[config.mk]
export PLATFORM = asap7
export DESIGN_NAME = ternary_matvec
export DESIGN_NICKNAME = d
export VERILOG_FILES = /design/src/rtl/ternary_matvec.sv
export SDC_FILE = /design/constraint.sdc
export NUM_CORES = 1
export LEC_CHECK = 0
export BUFFER_PORTS_ARGS = -buffer_cell BUFx2_ASAP7_75t_R
export CORE_UTILIZATION = 45
export CORNER = WC
export CTS_BUF_LIST = BUFx4_ASAP7_75t_R
export CTS_CLUSTER_SIZE = 30
export DETAILED_ROUTE_END_ITERATION = 7
export PLACE_DENSITY = 0.74
export SLEW_MARGIN = 5
export SYNTH_ARGS = -nofsm -noshare
export SYNTH_HDL_FRONTEND = slang
export SYNTH_SLANG_ARGS = --single-unit
[constraint.sdc]
# times in ps, capacitances in fF
create_clock -name clk -period 1710 [get_ports clk]
set_input_delay 342 -clock clk [delete_from_list [all_inputs] [get_ports clk]]
set_output_delay 342 -clock clk [all_outputs]
set_load 5 [all_outputs]
[src/rtl/ternary_matvec.sv]
// ternary_matvec
//   Streaming ternary matrix-vector multiplier. Each accepted activation beat
//   is multiplied by one row of 2-bit ternary weights. The products are
//   accumulated into all output lanes in parallel. The lane sums are then
//   drained one per beat over a valid/ready port.
//
// Ports
//   clk, rst           clock; asynchronous active-high reset
//   ena                block enable (low: every register holds)
//   weights            packed ternary weights; row i, lane j at
//                      base=2*(i*MAX_OUT_LEN+j), msb=bit base, lsb=bit base+1
//   cfg_in_len         activations per vector minus 1 (latched on start)
//   cfg_out_len        lanes to drain minus 1 (latched on start)
//   start              begin a vector (IDLE only)
//   in_valid/in_data   signed activation stream, in_ready high in ACCUM
//   out_valid/out_data/out_idx/out_ready  lane result stream
//   busy               high in ACCUM and DRAIN
//   done               one-cycle pulse after the final lane handshake
module ternary_matvec #(
  parameter int MAX_IN_LEN  = 16,
  parameter int MAX_OUT_LEN = 8,
  parameter int DATA_W      = 8,
  parameter int ACC_W       = DATA_W + $clog2(MAX_IN_LEN) + 1
) (
  input  logic                              clk,
  input  logic                              rst,
  input  logic                              ena,
  input  logic [2*MAX_IN_LEN*MAX_OUT_LEN-1:0] weights,
  input  logic [$clog2(MAX_IN_LEN)-1:0]     cfg_in_len,
  input  logic [$clog2(MAX_OUT_LEN)-1:0]    cfg_out_len,
  input  logic                              start,
  input  logic                              in_valid,
  input  logic signed [DATA_W-1:0]          in_data,
  output logic                              in_ready,
  output logic                              out_valid,
  output logic signed [ACC_W-1:0]           out_data,
  output logic [$clog2(MAX_OUT_LEN)-1:0]    out_idx,
  input  logic                              out_ready,
  output logic                              busy,
  output logic                              done
);

  localparam int IN_W  = $clog2(MAX_IN_LEN);
  localparam int OUT_W = $clog2(MAX_OUT_LEN);

  typedef enum logic [1:0] {IDLE = 2'd0, ACCUM = 2'd1, DRAIN = 2'd2} state_t;

  state_t                   state, state_nxt;
  logic [IN_W-1:0]          row;
  logic [OUT_W-1:0]         lane;
  logic [IN_W-1:0]          in_len_q;
  logic [OUT_W-1:0]         out_len_q;
  logic signed [ACC_W-1:0]  acc [MAX_OUT_LEN];
  logic [1:0]               w_dec [MAX_IN_LEN][MAX_OUT_LEN];
  logic signed [ACC_W-1:0]  x_ext;
  logic                     accept_in, accept_out, last_in, last_out;

  // Ternary multiply-accumulate: 01 adds, 11 subtracts, 00 and the
  // reserved 10 leave the accumulator unchanged.
  function automatic logic signed [ACC_W-1:0] tern_mac(
    input logic signed [ACC_W-1:0] a,
    input logic [1:0]              w,
    input logic signed [ACC_W-1:0] x
  );
    case (w)
      2'b01:   tern_mac = a + x;
      2'b11:   tern_mac = a - x;
      default: tern_mac = a;
    endcase
  endfunction

  // The loader packs msb at the lower bit of each pair, so the pair is
  // swapped here to get {msb,lsb}.
  for (genvar gi = 0; gi < MAX_IN_LEN; gi++) begin : g_row
    for (genvar gj = 0; gj < MAX_OUT_LEN; gj++) begin : g_lane
      assign w_dec[gi][gj] = {weights[2*(gi*MAX_OUT_LEN+gj)],
                              weights[2*(gi*MAX_OUT_LEN+gj)+1]};
    end
  end

  assign x_ext      = {{(ACC_W-DATA_W){in_data[DATA_W-1]}}, in_data};
  assign accept_in  = (state == ACCUM) && in_valid && ena;
  assign accept_out = (state == DRAIN) && out_ready && ena;
  assign last_in    = accept_in && (row == in_len_q);
  assign last_out   = accept_out && (lane == out_len_q);

  always_ff @(posedge clk or posedge rst) begin
    if (rst) state <= IDLE;
    else     state <= state_nxt;
  end

  always_comb begin
    state_nxt = state;
    case (state)
      IDLE:    if (start && ena) state_nxt = ACCUM;
      ACCUM:   if (last_in)      state_nxt = DRAIN;
      DRAIN:   if (last_out)     state_nxt = IDLE;
      default:                   state_nxt = IDLE;
    endcase
  end

  // Accumulate stage: counters, latched config and lane accumulators
  always_ff @(posedge clk or posedge rst) begin
    if (rst) begin
      row       <= '0;
      lane      <= '0;
      in_len_q  <= '0;
      out_len_q <= '0;
      done      <= 1'b0;
      for (int j = 0; j < MAX_OUT_LEN; j++) acc[j] <= '0;
    end else if (ena) begin
      done <= last_out;
      if (state == IDLE && start) begin
        in_len_q  <= cfg_in_len;
        out_len_q <= cfg_out_len;
        row       <= '0;
        lane      <= '0;
        for (int j = 0; j < MAX_OUT_LEN; j++) acc[j] <= '0;
      end
      if (accept_in) begin
        for (int j = 0; j < MAX_OUT_LEN; j++)
          acc[j] <= tern_mac(acc[j], w_dec[row][j], x_ext);
        row <= row + 1'b1;
        if (last_in) lane <= '0;
      end
      if (accept_out) lane <= lane + 1'b1;
    end
  end

  // Drain stage: lane result presented straight from the accumulators
  assign in_ready  = (state == ACCUM);
  assign busy      = (state != IDLE);
  assign out_valid = (state == DRAIN);
  assign out_data  = acc[lane];
  assign out_idx   = lane;

endmodule

==> impl_metrics.csv, run 1 <==
group,metric,value,unit
timing,rsz0062_at_grt,"false",
clock_network,ctsHoldBuffers,0,
logic_synthesis,ys_types,49,
clock_network,clk_latency,124,ps
timing,finalSetupViolCount,0,
grt,grt_max_degree,93,
detailed_routing,routed_via_density,8.680,
die,chipHeight,26.24,µm
logic_synthesis,yosysSeqAreaShare,17.35,%
final_layout,antennaDiodeCount,0,
power,leakage,2860,nW
logic_synthesis,yosysTopAreaCellShare,17.35,%
timing,finalSetupTns,0,ps
worst_setup_path,slowest_delay,116,ps
worst_setup_path,cp_num_buf_inv,4,
logic_synthesis,ys_warn_count,1,
flow_run,maxCapViolCount,0,
die,core,581.3,µm²
power,p_per_area,3981,nW/µm²
worst_setup_path,crit_type,"flip-flop to flip-flop",
timing,fin_skew,11.14,ps
die,dieArea,688.5,µm²
detailed_routing,vias,24148,
final_layout,multi_input_area,191.8,µm²
detailed_routing,wl_m2,2353,µm
logic_synthesis,synthSimpleGateAreaFrac,30.21,%
placed_design,gp_congestion,0.6442,
timing,hold_viol,0,
clock_network,postCtsSetupRepairBufs,0,
final_layout,fillers,2956,
logic_synthesis,synthAdderAreaFrac,1.461,%
worst_setup_path,crit_family,"compound AO/OA/AOI/OAI gates",
logic_synthesis,synthFlopType,"DFFASRHQNx1",
clock_network,cts_root_buf,"BUFx4",
clock_network,cts.sinks,121,
worst_setup_path,path_cells,"BUFx6f, INVx4, OA211x2, OR3x1, NAND2x1, OAI21x1, BUFx2, AND2x2, XNOR2x2, FAx1, INVx1, AND2x2, OA211x2, AO21x1, OA211x2, OA31x2, OA21x2, OR4x1, OA21x2, OAI21x1, OA21x2",
clock_network,cts_resized,0,
final_layout,area.sequential,45.87,µm²
logic_synthesis,synth-compound-area-share,34.13,%
logic_synthesis,synth_xor_area_share,6.749,%
worst_setup_path,critPathArrivalTime,1409,ps
timing,final.period_utilization,76.91,%
min_path,hold_class,"flip-flop to flip-flop",
timing,tightest_slew,256.2,ps
detailed_routing,drc,0,
clock_network,clk_path_buf_depth,2,
die,start_util,45.48,%
final_layout,area.growth.synth_to_final,8.084,%
worst_setup_path,path_max_fanout,92,
timing,setup_slack,394.8,ps
logic_synthesis,synth_comb_area_leader,"compound AO/OA/AOI/OAI gates",
placed_design,dpl.hpwl,6256,µm
outcome,status,"complete, no violations",
detailed_routing,wl_m4,1349,µm
grt,overflow,0,
worst_setup_path,cp-end-kind,"flip-flop",
detailed_routing,ant_nets,0,
logic_synthesis,synth-seq-cells,121,
timing,period_minus_slack,1315,ps
grt,grt_pass1_vias,21260,
grt,grt_pass1_wl,11920,µm
final_layout,final_nets,2876,
die,rows,89,
power,vdd_drop_max,1062,µV
logic_synthesis,synth_cells,2323,
worst_setup_path,cp_slowest_cell,"INVx4",
clock_network,cts_buffers,17,
final_layout,drive_above_1_share,39.52,%
logic_synthesis,synth.area.top_cells,"DFFASRHQNx1, OA211x2, NAND2x1, AO21x1, XNOR2x2",
clock_network,h-tree-depth,4,
placed_design,io_buffers,296,
detailed_routing,wl_per_cell,2.907,µm
clock_network,clk_pin_slew_worst_paths,40,ps
timing,maxSlewViolCount,0,
detailed_routing,wl_m3,3952,µm
logic_synthesis,synth_top_cell_by_area,"DFFASRHQNx1",
die,die_w,26.24,µm
worst_setup_path,required,1804,ps
timing,relSlewSlack,19.94,%
detailed_routing,drt_iter0_drc,688,
logic_synthesis,synth_area_per_cell,0.1138,µm²
worst_setup_path,critPathLaunchType,"flip-flop",
placed_design,pre_cts_slack,389.2,ps
grt,track_usage,13.67,%
die,num_io_pins,297,
clock_network,cts_tree,"done",
detailed_routing,totalWireLength,8088,µm
logic_synthesis,syn-cell-area,264.4,µm²
timing,fmax,760.4,MHz
detailed_routing,drt_pass1_iterations,6,
logic_synthesis,synth-async-reset-ratio,100.0,%
-- final cells by class --
class	count	area share, %
Sequential cell	121	16.05
Inverter	245	3.780
Multi-Input combinational cell	1760	67.12
Tie cell	121	1.852
Clock buffer	19	0.6785
Timing Repair Buffer	325	8.357
Clock inverter	13	0.3469
Tap cell	178	1.816
-- cells in the mapped netlist (2+ instances only) --
cell,count
OA31x2,27
NAND3x1,13
XNOR2x1,3
AND4x1,28
INVx1,244
OA21x2,94
OAI22x1,15
AOI21x1,49
AND2x2,117
BUFx2,160
NAND2x2,2
AOI22x1,4
BUFx3,23
OAI21x1,76
OR2x2,49
OA211x2,197
AND3x1,125
BUFx6f,5
AOI211x1,11
OA22x2,7
AND5x1,33
OR3x1,123
FAx1,8
AO21x1,178
OR5x1,10
AO32x1,21
OA33x2,23
AOI221x1,2
DFFASRHQNx1,121
BUFx12f,4
MAJx2,17
NOR2x1,74
XNOR2x2,90
NAND2x1,247
AO22x1,19
AO211x2,20
XOR2x2,18
NOR3x1,11
AO221x1,8
OR4x1,32
BUFx4f,4
AO31x2,4
-- per-layer routing --
layer	part of all wire, %	GRT usage [%]	vias up
M5	5.0	4.658	10
M2	29	27.33	12903
M1	-	-	8668
M7	0.20	0.2254	-
M6	0.17	0.1438	4
M4	17	6.476	279
M3	49	28.05	2284
-- sequential cells by signal (all words and copies together), names as in the netlist --
register,count
out_idx,3
out_len_q,3
acc,104
state,2
row,4
done,1
in_len_q,4
-- placed cells by master (no fill, tap or decap), drive strengths merged, types with 23 or more instances in the layout --
cell         n
AOI21       49
NAND2      249
AND3       125
OA21        94
AND2       118
TIEHI      121
OR2         49
OA33        23
OR4         32
AND5        33
OA211      197
OAI21       76
NOR2        75
AO21       179
BUF        344
OR3        123
AND4        28
DFFASRHQN  121
OA31        27
INV        258
XNOR2       93
-- worst register-to-register path: stages (launching register included) --
cell,delay [ps]
DFFASRHQNx1,98
BUFx6f,82
INVx4,141
OA211x2,117
OR3x1,55
NAND2x1,78
OAI21x1,30
BUFx2,81
AND2x2,57
XNOR2x2,43
FAx1,48
INVx1,33
AND2x2,39
OA211x2,57
AO21x1,35
OA211x2,57
OA31x2,48
OA21x2,43
OR4x1,59
OA21x2,32
OAI21x1,18
OA21x2,37
-- through the flow --
step | power, mW | hold slack, ps | cell area (µm²) | util (%) | std cells
4_1_cts | 1.123 | 83.84 | 285.8 | 49.16 | 2782
3_5_place_dp | 1.075 | 84.25 | 282.9 | 48.66 | 2750
6_report | 1.138 | 83.69 | 285.8 | 49.16 | 2782
2_1_floorplan | 1.000 | 79.77 | 269.7 | - | 2443
5_1_grt | 1.172 | 84.74 | 285.8 | 49.16 | 2782
3_3_place_gp | 1.062 | 83.35 | 282.9 | 48.66 | 2750
-- logic make-up after synthesis --
group	Yosys count
AO/OA/AOI/OAI	758
XOR/XNOR	111
adder cells (fa/ha/maj)	25
buffers and inverters	441
flip-flops	121
other	1
AND/OR/NAND/NOR	866
-- where the power goes --
group,switching (mW),internal (mW),total (mW)
clock network,0.0290,0.0180,0.0470
registers,0.0488,0.101,0.150
logic,0.486,0.452,0.941
-- path summary, 6_finish.rpt --
path,from,to,slack (ps),cells past startpoint
setup / recovery,row[0],acc[77],395,21
hold / removal,done,done,84,1
setup reg to reg,row[0],acc[77],395,21
hold reg to reg,done,done,84,1
max in group asynchronous,rst,acc[13],1241,3
min in group asynchronous,rst,acc[64],262,2
Note: power is estimated with default switching activity, not from simulation.
==> run 2: changes to the inputs <==
--- a/config.mk
+++ b/config.mk
@@ -11,7 +11,7 @@
 export CTS_BUF_LIST = BUFx4_ASAP7_75t_R
 export CTS_CLUSTER_SIZE = 30
 export DETAILED_ROUTE_END_ITERATION = 7
-export PLACE_DENSITY = 0.74
+export PLACE_DENSITY = 0.76
 export SLEW_MARGIN = 5
 export SYNTH_ARGS = -nofsm -noshare
 export SYNTH_HDL_FRONTEND = slang
==> constraint.sdc (replaced) <==
# times in ps, capacitances in fF
create_clock -name clk -period 1170 [get_ports clk]
set_input_delay 234 -clock clk [delete_from_list [all_inputs] [get_ports clk]]
set_output_delay 234 -clock clk [all_outputs]
set_load 5 [all_outputs]
==> run 2 against run 1 <==
Hold slack got worse by 0.071 ps. Die area did not move. Global-route usage fell by 0.39 points. Largest cell class unchanged. Critical path depth fell by 1.
==> impl_metrics.csv, run 2 (same netlist as run 1, synthesis figures left out) <==
group,metric,value,unit
die,start_util,45.48,%
clock_network,cts_buffers,17,
timing,finalSetupViolCount,0,
power,leakage,2909,nW
clock_network,clk_latency,123,ps
timing,relSlewSlack,21.31,%
placed_design,gp_congestion,0.6280,
final_layout,antennaDiodeCount,0,
die,num_io_pins,297,
worst_setup_path,required,1259,ps
clock_network,postCtsSetupRepairBufs,0,
outcome,status,"complete, no violations",
final_layout,reg.largest.list,"acc: 104 flops, in_len_q: 4 flops, row: 4 flops",
detailed_routing,vias,23998,
clock_network,cts_resized,0,
timing,setup_slack,63.72,ps
placed_design,io_buffers,296,
grt,grt_pass1_wl,11670,µm
worst_setup_path,crit_type,"flip-flop to flip-flop",
timing,period_minus_slack,1106,ps
timing,maxSlewViolCount,0,
grt,grt_max_degree,75,
timing,tightest_slew,251.8,ps
timing,final.period_utilization,94.55,%
grt,overflow,0,
final_layout,finalInstanceArea,288.8,µm²
die,die_w,26.24,µm
min_path,hold_class,"flip-flop to flip-flop",
clock_network,ctsHoldBuffers,0,
clock_network,cts.sinks,121,
clock_network,cts_tree,"done",
die,dieArea,688.5,µm²
clock_network,clk_pin_slew_worst_paths,43,ps
final_layout,drive_above_1_share,40.27,%
final_layout,largest_register,"acc",
timing,finalSetupTns,0,ps
detailed_routing,totalWireLength,7861,µm
final_layout,largest_reg_flops,104,
timing,fin_skew,11.98,ps
die,core,581.3,µm²
final_layout,final_nets,2909,
die,chipHeight,26.24,µm
placed_design,pre_cts_slack,83.66,ps
detailed_routing,routed_via_density,8.525,
placed_design,place_area,285.6,µm²
power,p_per_area,5793,nW/µm²
flow_run,maxCapViolCount,0,
clock_network,cts_root_buf,"BUFx4",
detailed_routing,drt_iter0_drc,741,
final_layout,mostFrequentLayoutCell,"BUFx2",
timing,rsz0062_at_grt,"false",
detailed_routing,wl_per_cell,2.793,µm
detailed_routing,drc,0,
placed_design,dpl.hpwl,6180,µm
final_layout,fin_util,49.68,%
timing,fmax,903.9,MHz
die,rows,89,
worst_setup_path,path_max_fanout,50,
final_layout,area.growth.synth_to_final,9.236,%
clock_network,clk_path_buf_depth,2,
clock_network,h-tree-depth,4,
power,vdd_drop_max,1655,µV
detailed_routing,drt_pass1_iterations,4,
detailed_routing,ant_nets,0,
worst_setup_path,cp-end-kind,"flip-flop",
grt,track_usage,13.28,%
worst_setup_path,critPathArrivalTime,1195,ps
timing,hold_viol,0,
grt,grt_pass1_vias,21465,
worst_setup_path,critPathLaunchType,"flip-flop",
final_layout,mostFrequentLayoutCells,"BUFx2, NAND2x1, INVx1",
[run 2: cell types whose count changed in the layout (fill, tap and decap cells not counted), sizes merged]
cell     before  now
BUF         344  376
CKINVDC       0    1
[run 2: final timing paths]
| path | start | endpoint | slack, ps | cells after the start |
|---|---|---|---|---|
| worst max-delay path | row[0] | acc[101] | 64 | 20 |
| worst min-delay path | done | done | 84 | 1 |
| worst max register to register | row[0] | acc[101] | 64 | 20 |
| worst min register to register | done | done | 84 | 1 |
| max in group asynchronous | rst | acc[35] | 782 | 3 |
| min in group asynchronous | rst | acc[56] | 153 | 2 |
[run 2: per-stage QoR]
step                      total power, mW  hold WS [ps]  std cells
after floorplan                     1.461         79.77       2443
after detailed placement            1.581         84.55       2783
after global routing                1.724         86.25       2815
after CTS                           1.652         84.06       2815
after global placement              1.560         83.23       2783
final                               1.673         83.62       2815
[run 2: power breakdown]
group / switching (mW) / internal (mW) / leakage, nW
combinational: 0.713 / 0.669 / 2590
sequential: 0.0713 / 0.147 / 267
clock: 0.0428 / 0.0263 / 48.9
[run 2: final cells by class]
class	count	area, µm²
fill	2850	292.5
multi-input combinational	1760	191.8
sequential	121	45.87
timing repair buffer	358	26.61
inverter	245	10.80
tie	121	5.293
tap	178	5.190
clock buffer	18	1.837
clock inverter	14	1.414
[run 2: routing by layer]
metal  up-vias  global-route usage (%)  share of wire, %  routed length [µm]
M3        2234                   27.92                50                3922
M4         259                   6.016                16                1252
M2       12768                   26.39                30                2334
M7           -                       0                 0                   0
M6           0                       0             0.051                   4
M5           4                   4.324               4.4                 348
M1        8733                       -                 -                   -
[run 2: critical path, cell delays in order (launching register included)]
cell and delay (ps):
DFFASRHQNx1 113, BUFx6f 73, BUFx2 88, NAND2x1 25, OA211x2 55, OR3x1 60
AND3x1 63, OR3x1 60, AND2x2 34, XNOR2x2 48, FAx1 28, INVx1 39
AND5x1 66, AO211x2 41, AO31x2 39, OA21x2 40, OA21x2 44, AND3x1 45
AO21x1 38, AND3x1 40, AO21x1 25
==> run 3: changes to the inputs <==
--- a/config.mk
+++ b/config.mk
@@ -6,13 +6,13 @@
 export NUM_CORES = 1
 export LEC_CHECK = 0
 export BUFFER_PORTS_ARGS = -buffer_cell BUFx2_ASAP7_75t_R
-export CORE_UTILIZATION = 45
+export CORE_UTILIZATION = 53
 export CORNER = WC
 export CTS_BUF_LIST = BUFx4_ASAP7_75t_R
 export CTS_CLUSTER_SIZE = 30
 export DETAILED_ROUTE_END_ITERATION = 7
-export PLACE_DENSITY = 0.76
-export SLEW_MARGIN = 5
+export PLACE_DENSITY = 0.86
+export SLEW_MARGIN = 25
 export SYNTH_ARGS = -nofsm -noshare
 export SYNTH_HDL_FRONTEND = slang
 export SYNTH_SLANG_ARGS = --single-unit
==> constraint.sdc (replaced) <==
# times in ps, capacitances in fF
create_clock -name clk -period 1170 [get_ports clk]
set_input_delay 234 -clock clk [delete_from_list [all_inputs] [get_ports clk]]
set_output_delay 234 -clock clk [all_outputs]
set_load 2 [all_outputs]
==> run 3 against run 2 <==
Routed wire length down 2.1%. Flip-flop and latch count unchanged. Total power shrank 1.1%. Die area down 14%. Sequential share of layout area hardly changed. Combinational power barely moved. Hold slack improved by 1.3 ps. Clock power fell by 2%. Setup slack improved by 2.2 ps. Maximum frequency is 0.20% higher. Global-route usage rose by 2.0 points. Via count grew 1.9%.
==> impl_metrics.csv, run 3 (same netlist as run 1, synthesis figures left out) <==
group,metric,value,unit
grt,track_usage,15.31,%
worst_setup_path,required,1251,ps
placed_design,io_buffers,296,
power,p_per_area,5742,nW/µm²
clock_network,cts_root_buf,"BUFx4",
clock_network,ctsHoldBuffers,0,
detailed_routing,routed_via_density,8.746,
worst_setup_path,cp_common_cell,"OR3x1",
timing,period_minus_slack,1104,ps
min_path,hold-path-cell-count,1,
placed_design,place_area,284.7,µm²
clock_network,cts_tree,"done",
clock_network,cts_buffers,17,
grt,grt_pass1_wl,11500,µm
timing,finalSetupTns,0,ps
worst_setup_path,r2r_cells,20,
final_layout,antennaDiodeCount,0,
timing,finalSetupViolCount,0,
final_layout,largest_register,"acc",
die,dieArea,592.2,µm²
power,vdd_drop_max,2152,µV
clock_network,clk_latency,118,ps
final_layout,reg.largest.list,"acc: 104 flops, in_len_q: 4 flops, row: 4 flops",
clock_network,cts_resized,0,
min_path,hold_end,"done",
grt,overflow,0,
worst_setup_path,path_cells,"BUFx6f, BUFx6f, NAND2x1, OA211x2, OR3x1, AND3x1, OR3x1, AND2x2, XNOR2x2, FAx1, INVx1, AND5x1, AO211x2, AO31x2, OA22x2, OA21x2, OR4x1, OA21x2, OR3x1, OAI21x1",
final_layout,fillers,2397,
timing,relSlewSlack,21.86,%
detailed_routing,wl_m4,1346,µm
detailed_routing,wl_m3,3890,µm
timing,maxSlewViolCount,0,
clock_network,cts.sinks,121,
final_layout,drive_above_1_share,40.16,%
worst_setup_path,path_max_fanout,48,
die,core,493.8,µm²
final_layout,fin_util,58.38,%
timing,rsz0062_at_grt,"false",
timing,fmax,905.7,MHz
worst_setup_path,cp_num_buf_inv,3,
detailed_routing,drt_pass1_iterations,4,
final_layout,mostFrequentLayoutCell,"BUFx2",
detailed_routing,wl_per_cell,2.754,µm
detailed_routing,drt_iter0_drc,749,
power,power,1.655,mW
worst_setup_path,cp-end-kind,"flip-flop",
power,leakage,2912,nW
worst_setup_path,cp_slowest_cell,"DFFASRHQNx1",
grt,grt_pass1_vias,21769,
final_layout,largest_reg_flops,104,
final_layout,mostFrequentLayoutCells,"BUFx2, NAND2x1, INVx1",
detailed_routing,drc,0,
outcome,status,"complete, no violations",
min_path,hp-start,"done",
timing,hold_viol,0,
detailed_routing,totalWireLength,7699,µm
placed_design,dpl.hpwl,6013,µm
die,rows,82,
worst_setup_path,rr_startpoint,"row[0]",
clock_network,h-tree-depth,4,
detailed_routing,highest_layer,"M7",
worst_setup_path,rrSetupSlack,66,ps
die,start_util,53.55,%
detailed_routing,vias,24453,
detailed_routing,wl_m2,2103,µm
worst_setup_path,critPathLaunchType,"flip-flop",
final_layout,area.growth.synth_to_final,9.016,%
die,die_w,24.34,µm
final_layout,area.sequential,45.87,µm²
timing,setup_slack,65.92,ps
placed_design,pre_cts_slack,85.45,ps
clock_network,clk_path_buf_depth,2,
flow_run,maxCapViolCount,0,
worst_setup_path,crit_type,"flip-flop to flip-flop",
final_layout,multi_input_area,191.8,µm²
die,chipHeight,24.34,µm
grt,grt_max_degree,65,
timing,final.period_utilization,94.37,%
detailed_routing,ant_nets,0,
worst_setup_path,crit_family,"simple AND/OR/NAND/NOR gates",
clock_network,postCtsSetupRepairBufs,0,
worst_setup_path,slowest_delay,112,ps
worst_setup_path,critPathArrivalTime,1185,ps
final_layout,finalInstanceArea,288.2,µm²
timing,tightest_slew,250.0,ps
die,num_io_pins,297,
timing,fin_skew,9.283,ps
clock_network,clk_pin_slew_worst_paths,36,ps
final_layout,final_nets,2904,
worst_setup_path,rr_endpoint,"acc[49]",
min_path,hold_class,"flip-flop to flip-flop",
placed_design,gp_congestion,0.6715,
[run 3: changes by cell type in the layout (fill, tap and decap cells not counted)]
cell,delta
BUFx6f,+1
BUFx16f,+1
INVx2,+2
INVx3,+2
CKINVDCx5p33,-1
INVx5,-4
INVx4,-3
BUFx2,-8
BUFx12f,+1
BUFx4,+4
[run 3: per-stage QoR]
step / cells / hold WS, ps
floorplan: 2443 / 79.77
global placement: 2762 / 82.59
detailed placement: 2762 / 84.44
CTS: 2794 / 84.17
global route: 2796 / 87.16
finish: 2796 / 84.95
[run 3: metal layers]
layer / global-route usage (%) / up-vias
M7: 0.2562 / -
M6: 0.04230 / 4
M5: 4.209 / 18
M4: 6.514 / 333
M3: 32.88 / 2607
M2: 30.65 / 12769
M1: - / 8722
[run 3: how the worst max path moves through the flow]
stage / from / end / cells after the start / slack, ps
after floorplan: weights[1] / acc[101] / 20 / 105
after global placement: weights[23] / acc[64] / 20 / 92
after detailed placement: weights[23] / acc[64] / 20 / 85
after CTS: row[0] / acc[77] / 21 / 84
after global routing: row[0] / acc[49] / 20 / 40
final: row[0] / acc[49] / 20 / 66
[run 3: layout make-up]
type	count	area share, %
clock buffers	22	0.7790
clock inverters	10	0.2377
inverters	245	3.748
multi-input cells	1760	66.55
flip-flops and latches	121	15.91
well taps	164	1.659
tie cells	121	1.836
repair buffers	353	9.282
[run 3: power breakdown]
| group | switching (mW) | total [mW] | internal, mW |
|---|---|---|---|
| Sequential | 0.0718 | 0.220 | 0.148 |
| Combinational | 0.698 | 1.37 | 0.667 |
| Clock | 0.0389 | 0.0675 | 0.0286 |
